## src/rtl/odd_seq_step_enc.sv

```systemverilog
// Thermometer-to-count encoder: number of ones in a legal counter word.
module odd_seq_step_enc #(
    parameter int unsigned WIDTH  = 8,
    parameter int unsigned STEP_W = $clog2(WIDTH + 1)
) (
    input  logic [WIDTH-1:0]  therm_i,
    output logic [STEP_W-1:0] step_c
);
    always_comb begin
        step_c = '0;
        for (int i = 0; i < int'(WIDTH); i++) begin
            step_c = step_c + STEP_W'(therm_i[i]);
        end
    end
endmodule

```

## config.mk

```make
export PLATFORM = ihp-sg13g2
export DESIGN_NAME = odd_seq_step_enc
export DESIGN_NICKNAME = d
export VERILOG_FILES = /design/src/rtl/odd_seq_step_enc.sv
export SDC_FILE = /design/constraint.sdc
export NUM_CORES = 1
export LEC_CHECK = 0
export BUFFER_PORTS_ARGS = -buffer_cell sg13g2_buf_1
export CORE_AREA = 35 35 98 101
export DETAILED_ROUTE_END_ITERATION = 8
export DIE_AREA = 0 0 133 136
export GPL_TIMING_DRIVEN = 0
export SLEW_MARGIN = 40
export SYNTH_ARGS = -nofsm -noshare
export SYNTH_HDL_FRONTEND = slang
export SYNTH_SLANG_ARGS = --single-unit
```

## constraint.sdc

```tcl
create_clock -name vclk -period 1.8
set_input_delay 0.09 -clock vclk [all_inputs]
set_output_delay 0.09 -clock vclk [all_outputs]
set_load 0.005 [all_outputs]
```

## ihp-sg13g2_excerpts/config.mk

```make
# From ihp-sg13g2/config.mk (excerpt)
# The design's config.mk overrides what is set with ?=.
export DONT_USE_CELLS += \
sg13g2_lgcp_1 \
sg13g2_sighold \
sg13g2_slgcp_1 \
sg13g2_dfrbp_2
export CORE_MARGIN ?= 17.5
export PLACE_DENSITY ?= 0.65
export MIN_ROUTING_LAYER    ?= Metal2
export MAX_ROUTING_LAYER    ?= Metal5
```

## ihp-sg13g2_excerpts/tech.lef

```lef
# From ihp-sg13g2/lef/sg13g2_tech.lef (excerpt)
LAYER Metal2
  TYPE ROUTING ;
  DIRECTION VERTICAL ;
  PITCH 0.48 ;
  WIDTH 0.20 ;
END Metal2
LAYER Metal3
  TYPE ROUTING ;
  DIRECTION HORIZONTAL ;
  PITCH 0.42 ;
  WIDTH 0.20 ;
END Metal3
LAYER Metal4
  TYPE ROUTING ;
  DIRECTION VERTICAL ;
  PITCH 0.48 ;
  WIDTH 0.20 ;
END Metal4
LAYER Metal5
  TYPE ROUTING ;
  DIRECTION HORIZONTAL ;
  PITCH 0.42 ;
  WIDTH 0.20 ;
END Metal5
# From ihp-sg13g2/lef/sg13g2_stdcell.lef (excerpt)
SITE CoreSite
  CLASS CORE ;
  SIZE 0.48 BY 3.78 ;
END CoreSite
```

## ihp-sg13g2_excerpts/setRC.tcl

```tcl
# From ihp-sg13g2/setRC.tcl (excerpt)
# Resistance in kohm and capacitance in pF, per um of wire. Final timing uses extracted values instead.
set_layer_rc -layer Metal2 -resistance 2.53519E-03 -capacitance 1.69121E-04
set_layer_rc -layer Metal3 -resistance 1.54329E-03 -capacitance 1.82832E-04
set_layer_rc -layer Metal4 -resistance 6.31424E-04 -capacitance 1.66454E-04
set_layer_rc -layer Metal5 -resistance 6.84051E-04 -capacitance 8.57431E-05
set_wire_rc -signal -resistance 2.07259E-03 -capacitance 1.73072E-04
set_wire_rc -clock -resistance 2.48603E-03 -capacitance 1.44812E-04
```

## ihp-sg13g2_excerpts/cells.lib

```liberty
/* Parts of the Liberty data used for synthesis and timing (excerpt, values as in the source).
   Cells: for some kinds of gate, the type with the most total area after synthesis of run 1. Some
   cells of the worst setup path after synthesis of run 1 are included. Delay tables are given for
   some arcs of that path. Of an arc's conditions, only those that set its delay on the path are
   kept. Further tables are examples, with their first few index points only. Everything else is
   left out. */
/* ihp-sg13g2/lib/sg13g2_stdcell_typ_1p20V_25C.lib */
library (sg13g2_stdcell_typ_1p20V_25C) {
  delay_model : table_lookup;
  capacitive_load_unit (1,pf);
  leakage_power_unit : "1pW";
  time_unit : "1ns";
  voltage_unit : "1V";
  nom_temperature : 25;
  nom_voltage : 1.2;
  operating_conditions (sg13g2_stdcell_typ_1p20V_25C) {
    process : 1;
    temperature : 25;
    voltage : 1.2;
  }
  power_lut_template (POWER_7x7ds1) {
    variable_1 : input_transition_time;
    variable_2 : total_output_net_capacitance;
  }
  lu_table_template (TIMING_DELAY_7x7ds1) {
    variable_1 : input_net_transition;
    variable_2 : total_output_net_capacitance;
  }
  cell (sg13g2_mux2_2) {
    area : 19.9584;
    cell_leakage_power : 309.292;
    pin (X) {
      direction : "output";
      function : "(!S*A0)+(S*A1)";
      max_capacitance : 0.6;
      timing () {
        related_pin : "S";
        timing_sense : negative_unate;
        timing_type : combinational;
        when : "(A0 * !A1)";
        cell_fall (TIMING_DELAY_7x7ds1) {
          index_1 ("0.0186, 0.0966, 0.174, 0.3294, 0.6408, 1.263, 2.5074");
          index_2 ("0.001, 0.0468, 0.078, 0.1296, 0.216, 0.36, 0.6");
          values ( \
            "0.15996, 0.238554, 0.27659, 0.335951, 0.43254, 0.592519, 0.858846", \
            "0.193317, 0.272163, 0.310003, 0.369416, 0.466192, 0.626262, 0.892759", \
            "0.214624, 0.293276, 0.331283, 0.390525, 0.48729, 0.647503, 0.913652", \
            "0.245266, 0.323874, 0.36169, 0.42102, 0.517797, 0.677954, 0.944068", \
            "0.28999, 0.36845, 0.406695, 0.465923, 0.56268, 0.722743, 0.98889", \
            "0.352524, 0.431608, 0.469421, 0.528779, 0.62552, 0.785975, 1.05203", \
            "0.437078, 0.517357, 0.555379, 0.61486, 0.71183, 0.872073, 1.13843" \
          );
        }
      }
    }
    pin (A0) {
      direction : "input";
      capacitance : 0.00277208;
      rise_capacitance : 0.00281155;
      fall_capacitance : 0.0027326;
    }
    pin (A1) {
      direction : "input";
      capacitance : 0.00287527;
      rise_capacitance : 0.00291488;
      fall_capacitance : 0.00283566;
    }
    pin (S) {
      direction : "input";
      capacitance : 0.00504218;
      rise_capacitance : 0.0050886;
      fall_capacitance : 0.00499575;
    }
  }
  cell (sg13g2_nand2_1) {
    area : 7.2576;
    cell_leakage_power : 81.2456;
    pin (Y) {
      direction : "output";
      function : "!(A*B)";
      max_capacitance : 0.3;
    }
    pin (A) {
      direction : "input";
      capacitance : 0.00288593;
      rise_capacitance : 0.00292764;
      fall_capacitance : 0.00284422;
    }
    pin (B) {
      direction : "input";
      capacitance : 0.00297812;
      rise_capacitance : 0.00309603;
      fall_capacitance : 0.0028602;
    }
  }
  cell (sg13g2_o21ai_1) {
    area : 9.072;
    cell_leakage_power : 126.64;
    pin (Y) {
      direction : "output";
      function : "!((A1+A2)*B1)";
      max_capacitance : 0.3;
    }
    pin (A1) {
      direction : "input";
      capacitance : 0.00337155;
      rise_capacitance : 0.00346418;
      fall_capacitance : 0.00327892;
    }
    pin (A2) {
      direction : "input";
      capacitance : 0.0033406;
      rise_capacitance : 0.00352754;
      fall_capacitance : 0.00315366;
    }
    pin (B1) {
      direction : "input";
      capacitance : 0.00320963;
      rise_capacitance : 0.00329962;
      fall_capacitance : 0.00311964;
    }
  }
  cell (sg13g2_xnor2_1) {
    area : 14.5152;
    cell_leakage_power : 194.767;
    pin (Y) {
      direction : "output";
      function : "!(A^B)";
      max_capacitance : 0.3;
      timing () {
        related_pin : "B";
        timing_sense : non_unate;
        timing_type : combinational;
        cell_rise (TIMING_DELAY_7x7ds1) {
          index_1 ("0.0186, 0.0966, 0.174, 0.3294, 0.6408, 1.263, 2.5074");
          index_2 ("0.001, 0.0234, 0.039, 0.0648, 0.108, 0.18, 0.3");
          values ( \
            "0.04714, 0.18021, 0.270233, 0.418857, 0.667403, 1.08137, 1.77114", \
            "0.0754391, 0.216223, 0.306536, 0.455278, 0.70431, 1.11826, 1.80917", \
            "0.0931871, 0.250497, 0.341779, 0.490536, 0.739384, 1.15429, 1.84316", \
            "0.117208, 0.310498, 0.410206, 0.56315, 0.812356, 1.22616, 1.91621", \
            "0.149833, 0.402467, 0.524303, 0.697577, 0.959387, 1.37655, 2.06584", \
            "0.191337, 0.52849, 0.685582, 0.903255, 1.20989, 1.66133, 2.36013", \
            "0.243792, 0.692733, 0.905899, 1.19166, 1.58563, 2.13011, 2.91259" \
          );
        }
      }
      internal_power () {
        related_pin : "B";
        rise_power (POWER_7x7ds1) {
          index_1 ("0.0186, 0.0966, 0.174");
          index_2 ("0.001, 0.0234, 0.039");
          values ( \
            "0.00795466, 0.0079216, 0.00774113", \
            "0.00761747, 0.00777512, 0.00773681", \
            "0.00762305, 0.00778906, 0.00773407" \
          );
        }
      }
    }
    pin (A) {
      direction : "input";
      capacitance : 0.00562179;
      rise_capacitance : 0.00565498;
      fall_capacitance : 0.0055886;
    }
    pin (B) {
      direction : "input";
      capacitance : 0.00508831;
      rise_capacitance : 0.00510961;
      fall_capacitance : 0.00506701;
    }
  }
}
```

; Word-level counts from Yosys, hierarchy flattened
; Index checks and enable logic that the tools add are counted.
; Widths: inputs -> output; s select.
[word_totals]
register_bits = 0
latch_bits = 0
ram_bits = 0
rom_bits = 0
out_inout_bits = 4
elab_cells = 7
mem_count = 0
[classes]
add_sub_neg = 7
multipliers = 0
div_mod_pow = 0
order_cmp = 0
n_eq_ne = 0
shift = 0
muxes = 0
bitwise = 0
reduce_logical = 0
[op_table]
columns = op, count
row1 = $add 4x1->4, 4
row2 = $add 3x1->4, 1
row3 = $add 2x1->3, 1
row4 = $add 1x1->2, 1

; Longest topological paths before layout
; Gate-level depths: netlist of run 1.
[logic_depth]
word_depth = 7
depth_mapped = 6
ltp_nobuf = 6

; Worst setup path before layout of run 1
; No wires, ideal clock.
[synth_timing]
path_type = input -> output
from = input port therm_i[1]
to = output port step_c[1]
t_arrival_ns = 0.839
setup_slack_ns = 0.871
stages = 5
path_buffers = 0
path_cell_list = xnor2_1 > xnor2_1 > mux2_2 > a221oi_1 > xnor2_1
[synth_between]
elab_chain_cells = 7
[synth_rtl]
columns = element, line_no
row1 = start: declaration, 6  ; input logic [WIDTH-1:0] therm_i,
row2 = $add 1x1->2, 12  ; step_c = step_c + STEP_W'(therm_i[i]);
row3 = $add 2x1->3, 12
row4 = $add 3x1->4, 12
row5 = $add 4x1->4 (4 in series), 12
row6 = end: declaration, 7  ; output logic [STEP_W-1:0] step_c
; No other way between the ends.

; Worst setup path after layout of run 1
; Ends and elaborated chain as after synthesis.

; Cells and area after synthesis of run 1, for the excerpt's cell types
[synth_cell_usage]
columns = lib_cell, count, total_area_um2
row1 = xnor2_1, 8, 116.1
row2 = o21ai_1, 5, 45.4
row3 = nand2_1, 6, 43.5
row4 = mux2_2, 2, 39.9
row5 = other types (10), 20, 186.8
row6 = all cells, 41, 431.8

; Cell delays on the worst setup path before layout of run 1
; No wires, ideal clock.
[synth_path_start]
path_type = input -> output
input_arrival_ns = 0.0900
[synth_arcs]
columns = lib_cell, arc, edge_in_out, in_slew_ns, fanout, output_load_pF, arc_delay_ns, t_out_ns
row1 = xnor2_1, A -> Y, rise -> rise, 0.0000, 1, 0.0051, 0.0780, 0.1680
row2 = xnor2_1, B -> Y, rise -> rise, 0.0707, 3, 0.0153, 0.1542, 0.3222
row3 = mux2_2, S -> X, rise -> fall, 0.1583, 4, 0.0114, 0.2282, 0.5504
row4 = a221oi_1, B2 -> Y, fall -> rise, 0.0495, 1, 0.0056, 0.1604, 0.7108
row5 = xnor2_1, A -> Y, rise -> rise, 0.1407, 1, 0.0050, 0.1284, 0.8392
[synth_capture]
t_arrival_ns = 0.8392
required_ns = 1.7100
setup_slack_ns = 0.8708

==> results.json, run 1 <==
{
  "worst_setup_path_end_kind": "output pin",
  "wl_metal3_um": 791,
  "fillers": 303,
  "seq_area_um2": 0,
  "placementRows": 16,
  "outcome": "finished clean",
  "ir_drop_v": 0.000789,
  "wl_metal2_um": 444,
  "yosys.area_share.simple_pct": 34.9,
  "crit_top_cell": "xnor2_1",
  "swShare_pct": 50.4,
  "hold-worst-slack_ps": 469,
  "grt_max_degree": 6,
  "startpoint_type": "input port",
  "wl_per_cell_um": 23.4,
  "die_height_um": 136,
  "critPathKind": "input port to output pin",
  "tns_ps": 0,
  "critPathTopFamily": "XOR/XNOR gates",
  "hold_start": "therm_i[4]",
  "critPathLaunch": "therm_i[1]",
  "io_buffer_count": 12,
  "core_mm2": 0.00380,
  "max_stage_delay_ps": 200,
  "slew-limit-headroom_pct": 91.6,
  "drt_iter0_drc": 7,
  "grtUsageTotal_pct": 0.874,
  "comb-power_mw": 0.0718,
  "drv_fanout": 0,
  "syn_nets": 49,
  "place_hpwl_mm": 1.14,
  "slew_violations": 0,
  "fin_crit_sh_pct": 69.8,
  "ys_types": 14,
  "drive_gt1_share_pct": 3.77,
  "die_w_um": 133,
  "p_int_mw": 0.0355,
  "grt_pass1_vias": 317,
  "crit_slowest_cell": "a221oi_1",
  "via_per_inst": 5.79,
  "cts_resized": 0,
  "netlist_area_um2": 432,
  "powerSeq_mw": 0,
  "crit_required_ps": 1710,
  "drt_pass1_iterations": 4,
  "p_leak_nw": 204,
  "p_sw_mw": 0.0363,
  "cp_max_fo": 5,
  "maxPowerGroup": "combinational cells",
  "gr-total-overflow": 0,
  "cp_data_arrival_time_ps": 1170,
  "grt_pass1_wl_mm": 1.84,
  "routabilityCongestion": 0.507,
  "cp.depth": 8,
  "timing.fmax_mhz": 796,
  "worst_pin_slew_ps": 211,
  "area_growth_pct": 20.2,
  "cap_violations": 0,
  "dieArea_mm2": 0.0181,
  "taps": 0,
  "seq_area_frac_synth_pct": 0,
  "rsz0062_at_grt": "no",
  "antenna_left": 0,
  "cts_setup_buffers": 0,
  "setup_viol": 0,
  "drcViolationCount": 0,
  "yosys_warnings": 0,
  "power_frac_seq_pct": 0,
  "dr.max_layer_used": "Metal4",
  "synthXorXnorAreaFrac_pct": 26.9,
  "wl_metal4_um": 4,
  "synth_mux_area_share_pct": 9.24,
  "seq_cell_count": 0,
  "combPwrFrac_pct": 99.7,
  "fin_crit_ps": 1260,
  "hold_depth": 4,
  "hold_path.class": "input port to output pin",
  "route.vias.total": 307,
  "p_per_area_mw_per_mm2": 139,
  "postCtsHoldBufs": 0,
  "io_pins": 12,
  "synth_compound_area_share_pct": 26.5,
  "finalHoldViolations": 0,
  "syn_inst": 41,
  "synth_comb_area_leader": "simple AND/OR/NAND/NOR gates",
  "start_util_pct": 11.4,
  "crit_buf_inv": 2,
  "antenna_found_initial": 0,
  "wl_mm": 1.24,
  "clock_buffers": 0,
  "syn_area_per_cell_um2": 10.5,
  "nets": 63,
  "worstPathCellList": "buf_1, xnor2_1, xnor2_1, xnor2_1, nor2_1, a221oi_1, xnor2_1, buf_1",
  "diodes": 0
}
cell type report:
class                           count  area, um2  area share (%)
Timing Repair Buffer               12       87.1            16.8
Inverter                            2       10.9            2.10
Multi-Input combinational cell     39        421            81.1
synth_stat cells, drive strengths merged:
master	number	area [um2]
nand2	6	43.5
inv	2	10.9
mux2	2	39.9
or3	1	12.7
a21o	2	25.4
a22oi	1	10.8
a221oi	1	14.5
o21ai	5	45.4
and3	1	12.7
nand2b	4	36.3
xnor2	8	116
or2	1	9.07
nor2	5	36.3
a21oi	2	18.1
layer usage:
layer / up-vias / GRT usage (%)
Metal5: - / 0
Metal3: 2 / 1.97
Metal4: 0 / 0
Metal2: 141 / 1.45
Metal1: 164 / -
final timing paths:
path         to  slack, ps
max   step_c[1]        540
min   step_c[3]        470
power groups by stage:
stage | clock network [mW] | logic, mW | registers, mW
2_1_floorplan | 0 | 0.0467 | 0
3_3_place_gp | 0 | 0.0719 | 0
3_5_place_dp | 0 | 0.0745 | 0
4_1_cts | 0 | 0.0746 | 0
5_1_grt | 0 | 0.0827 | 0
kinds of logic (layout without fill, tap and decap cells):
family,count (synthesis),in the layout
simple gates,18,18
compound gates,11,11
xor+xnor,8,8
mux,2,2
buf+inv,2,14
metrics by stage:
step,instances,instance area (um2),power (mW),util [%],setup WS (ps)
2_1_floorplan,41,432,0.0467,-,871
3_3_place_gp,53,519,0.0719,13.6,571
3_5_place_dp,53,519,0.0745,13.6,532
4_1_cts,53,519,0.0746,13.6,533
5_1_grt,53,519,0.0827,13.6,440
6_report,53,519,0.0720,13.6,544
cells in the final DEF, fill, tap and decap left out:
cell type  netlist  layout
or2_1            1       1
nor2_1           5       5
mux2_2           2       2
a22oi_1          1       1
buf_1            0      12
or3_1            1       1
inv_1            2       2
and3_1           1       1
a221oi_1         1       1
xnor2_1          8       8
a21oi_1          2       2
nand2_1          6       6
o21ai_1          5       5
nand2b_1         4       4
a21o_1           2       2
Note: power is estimated with default switching activity, not from simulation.
==> run 2, diff against run 1 <==
Clock period 1.8 ns to 1.3 ns, I/O delays scaled along.
==> run 2 against run 1 <==
Net effect:
- combinational power increased by 42%
- global-route usage unchanged
- wire length increased by 0.65%
- critical path depth unchanged
- core utilization increased by 0.19 points
==> results.json, run 2 (synthesis gave the netlist of run 1 again) <==
{
  "p_sw_mw": 0.0512,
  "outcome": "finished clean",
  "drt_pass1_iterations": 3,
  "taps": 0,
  "fin_util_pct": 13.8,
  "grt_pass1_wl_mm": 1.84,
  "maxPowerGroup": "combinational cells",
  "critPathLaunch": "therm_i[1]",
  "crit_top_cell": "xnor2_1",
  "rsz0062_at_grt": "no",
  "setup_viol": 0,
  "powerSeq_mw": 0,
  "crit_slowest_cell": "a221oi_1",
  "p_leak_nw": 203,
  "timing.fmax_mhz": 842,
  "nets": 64,
  "p_per_area_mw_per_mm2": 194,
  "combPwrFrac_pct": 99.8,
  "cp_max_fo": 5,
  "start_util_pct": 11.4,
  "hold_start": "therm_i[4]",
  "drive_gt1_share_pct": 3.70,
  "finalHoldViolations": 0,
  "power_frac_seq_pct": 0,
  "wl_mm": 1.25,
  "comb-power_mw": 0.102,
  "place_hpwl_mm": 1.14,
  "critPathKind": "input port to output pin",
  "swShare_pct": 50.3,
  "hold_path.class": "input port to output pin",
  "clock_buffers": 0,
  "setup_ws_ps": 112,
  "dieArea_mm2": 0.0181,
  "via_per_inst": 5.83,
  "placed_cell_area_um2": 519,
  "die_height_um": 136,
  "finalNonFillerCells": 54,
  "seq_area_um2": 0,
  "place_ws_ps": 82.3,
  "drcViolationCount": 0,
  "max_stage_delay_ps": 200,
  "slew_violations": 0,
  "io_pins": 12,
  "drt_iter0_drc": 6,
  "worstPathCellList": "buf_1, xnor2_1, xnor2_1, xnor2_1, nor2_1, a221oi_1, xnor2_1, buf_1",
  "final_area_um2": 526,
  "dp_cells": 53,
  "final_common_cell": "buf_1",
  "crit_required_ps": 1240,
  "fin_crit_sh_pct": 91.4,
  "hold-worst-slack_ps": 421,
  "drv_fanout": 0,
  "slew-limit-headroom_pct": 91.5,
  "die_w_um": 133,
  "grt_max_degree": 6,
  "fin_crit_ps": 1190,
  "route.vias.total": 315,
  "startpoint_type": "input port",
  "antenna_left": 0,
  "ir_drop_v": 0.00108,
  "grtUsageTotal_pct": 0.874,
  "cp_data_arrival_time_ps": 1120,
  "area_growth_pct": 21.8,
  "placementRows": 16,
  "routabilityCongestion": 0.507,
  "power_mw": 0.102,
  "worst_pin_slew_ps": 214,
  "core_mm2": 0.00380,
  "wl_per_cell_um": 23.1,
  "gr-total-overflow": 0,
  "antenna_found_initial": 0,
  "grt_pass1_vias": 317,
  "worst_setup_path_end_kind": "output pin",
  "layout_common_cells": "buf_1 (13), xnor2_1 (8), nand2_1 (6)",
  "seq_cell_count": 0,
  "io_buffer_count": 12,
  "p_int_mw": 0.0505,
  "tns_ps": 0,
  "diodes": 0,
  "cap_violations": 0
}
-- run 2: cell types whose count changed in the layout (fill, tap and decap cells not counted), sizes merged --
cell	change
buf	+1
-- run 2: critical path, delay by kind of cell --
kind	cells	cell delay, ps
AO/OA/AOI/OAI	1	200
XOR/XNOR	4	590
buffers and inverters	2	200
AND/OR/NAND/NOR	1	80
-- run 2: cell type report --
cell class,instances,area [um2]
inverter,2,10.9
fill,303,3280
multi-input combinational,39,421
timing repair buffer,13,94.3
-- run 2: path summary, 6_finish.rpt --
path / endpoint / slack, ps / depth (start not counted)
min: step_c[3] / 420 / 4
max: step_c[1] / 110 / 8
-- run 2: power by group through the flow --
stage	registers, mW	logic, mW	clock network, mW
after global placement	0	0.0996	0
after detailed placement	0	0.103	0
after global routing	0	0.116	0
after CTS	0	0.103	0
after floorplan	0	0.0646	0
-- run 2: repair_timing --
| action | CTS | global route |
|---|---|---|
| hold buffers | 0 | 0 |
| setup endpoints to repair | 0 | 1 |
| setup buffers | 0 | 1 |
| resized for setup | 0 | 0 |
-- run 2: metal layers --
layer / vias up / GRT usage [%] / wire, um
Metal1: 166 / - / -
Metal3: 2 / 1.97 / 799
Metal4: 0 / 0 / 2
Metal2: 147 / 1.45 / 447
Metal5: - / 0 / 0
==> run 3, diff against run 2 <==
Settings changed: CORE_AREA 35 35 98 101 to 20 20 83 86, DIE_AREA 0 0 133 136 to 0 0 103 106.
==> run 3 against run 2 <==
Net effect:
- die area shrank 40%
- sequential cell count is the same
- setup slack lost 22 ps
- wire length shrank 14%
- critical endpoint unchanged
- fmax shrank 1.8%
- final cell count grew 1.9%
- global-route usage grew 0.57 points
==> results.json, run 3 (synthesis gave the netlist of run 1 again) <==
{
  "max_stage_delay_ps": 200,
  "grt_pass1_vias": 299,
  "power_frac_seq_pct": 0,
  "powerSeq_mw": 0,
  "crit_slowest_cell": "mux2_2",
  "final_common_cell": "buf_1",
  "finalNonFillerCells": 55,
  "combPwrFrac_pct": 99.8,
  "drv_fanout": 0,
  "p_int_mw": 0.0519,
  "io_buffer_count": 12,
  "p_leak_nw": 202,
  "die_height_um": 106,
  "swShare_pct": 49.9,
  "postCtsHoldBufs": 0,
  "core_mm2": 0.00377,
  "maxPowerGroup": "combinational cells",
  "cp_max_fo": 5,
  "cts_setup_buffers": 0,
  "slew_violations": 0,
  "startpoint_type": "input port",
  "taps": 0,
  "diodes": 0,
  "critPathKind": "input port to output pin",
  "nets": 65,
  "wl_per_cell_um": 19.5,
  "place_ws_ps": 75.0,
  "rsz0062_at_grt": "no",
  "fin_crit_ps": 1210,
  "grt_pass1_wl_mm": 1.86,
  "cp_data_arrival_time_ps": 1140,
  "outcome": "finished clean",
  "drt_iter0_drc": 22,
  "grt_max_degree": 6,
  "place_hpwl_um": 957,
  "setup_ws_ps": 90.7,
  "antenna_left": 0,
  "critPathTopFamily": "XOR/XNOR gates",
  "crit_required_ps": 1240,
  "hold_path.class": "input port to output pin",
  "fillers": 293,
  "dp_cells": 53,
  "crit_buf_inv": 3,
  "clock_buffers": 0,
  "via_per_inst": 5.67,
  "drcViolationCount": 0,
  "antenna_found_initial": 0,
  "wl_mm": 1.07,
  "dr.max_layer_used": "Metal3",
  "wl_metal2_um": 457,
  "hold-worst-slack_ps": 421,
  "ir_drop_v": 0.000959,
  "die_w_um": 103,
  "gr-total-overflow": 0,
  "finalHoldViolations": 0,
  "route.vias.total": 312,
  "routabilityCongestion": 0.524,
  "drive_gt1_share_pct": 3.64,
  "drt_pass1_iterations": 4,
  "wl_metal3_um": 614,
  "fin_crit_sh_pct": 93.0,
  "placementRows": 16,
  "p_per_area_mw_per_mm2": 195,
  "wl_metal4_um": 0,
  "seq_area_um2": 0,
  "worstPathCellList": "buf_1, xnor2_1, xnor2_1, buf_1, mux2_2, a221oi_1, xnor2_1, buf_1",
  "worst_pin_slew_ps": 221,
  "io_pins": 12,
  "setup_viol": 0,
  "seq_cell_count": 0,
  "tns_ps": 0,
  "layout_common_cells": "buf_1 (14), xnor2_1 (8), nand2_1 (6)",
  "p_sw_mw": 0.0519,
  "area_growth_pct": 23.5,
  "cts_resized": 0,
  "timing.fmax_mhz": 827,
  "comb-power_mw": 0.104,
  "start_util_pct": 11.4,
  "worst_setup_path_end_kind": "output pin",
  "slew-limit-headroom_pct": 91.2,
  "cap_violations": 0,
  "grtUsageTotal_pct": 1.44,
  "dieArea_mm2": 0.0109
}
## run 3: worst paths after layout
| path | depth (start not counted) | endpoint | slack (ps) | start |
|---|---|---|---|---|
| setup / recovery | 8 | step_c[1] | 90 | therm_i[1] |
| hold / removal | 4 | step_c[3] | 420 | therm_i[4] |
## run 3: area by class of cell
type | count | area, um2 | area share [%]
Inverter | 2 | 10.9 | 2.04
Timing Repair Buffer | 14 | 102 | 19.0
Multi-Input combinational cell | 39 | 421 | 78.9
## run 3: routing by layer
| layer | vias to the layer above | GRT usage [%] |
|---|---|---|
| Metal4 | 0 | 0 |
| Metal5 | - | 0 |
| Metal3 | 0 | 2.60 |
| Metal2 | 143 | 3.26 |
| Metal1 | 169 | - |
## run 3: metrics by stage
step                      total power, mW  util (%)  instance area (um2)
after floorplan                    0.0646         -                  432
after global placement             0.0971      13.8                  519
after detailed placement            0.101      13.8                  519
after CTS                           0.101      13.8                  519
after global routing                0.119      14.1                  533
final                               0.104      14.1                  533
## run 3: power by group through the flow
| stage | logic (mW) | registers [mW] | clock network, mW |
|---|---|---|---|
| after detailed placement | 0.101 | 0 | 0 |
| after floorplan | 0.0646 | 0 | 0 |
| after global routing | 0.119 | 0 | 0 |
| after CTS | 0.101 | 0 | 0 |
| after global placement | 0.0971 | 0 | 0 |
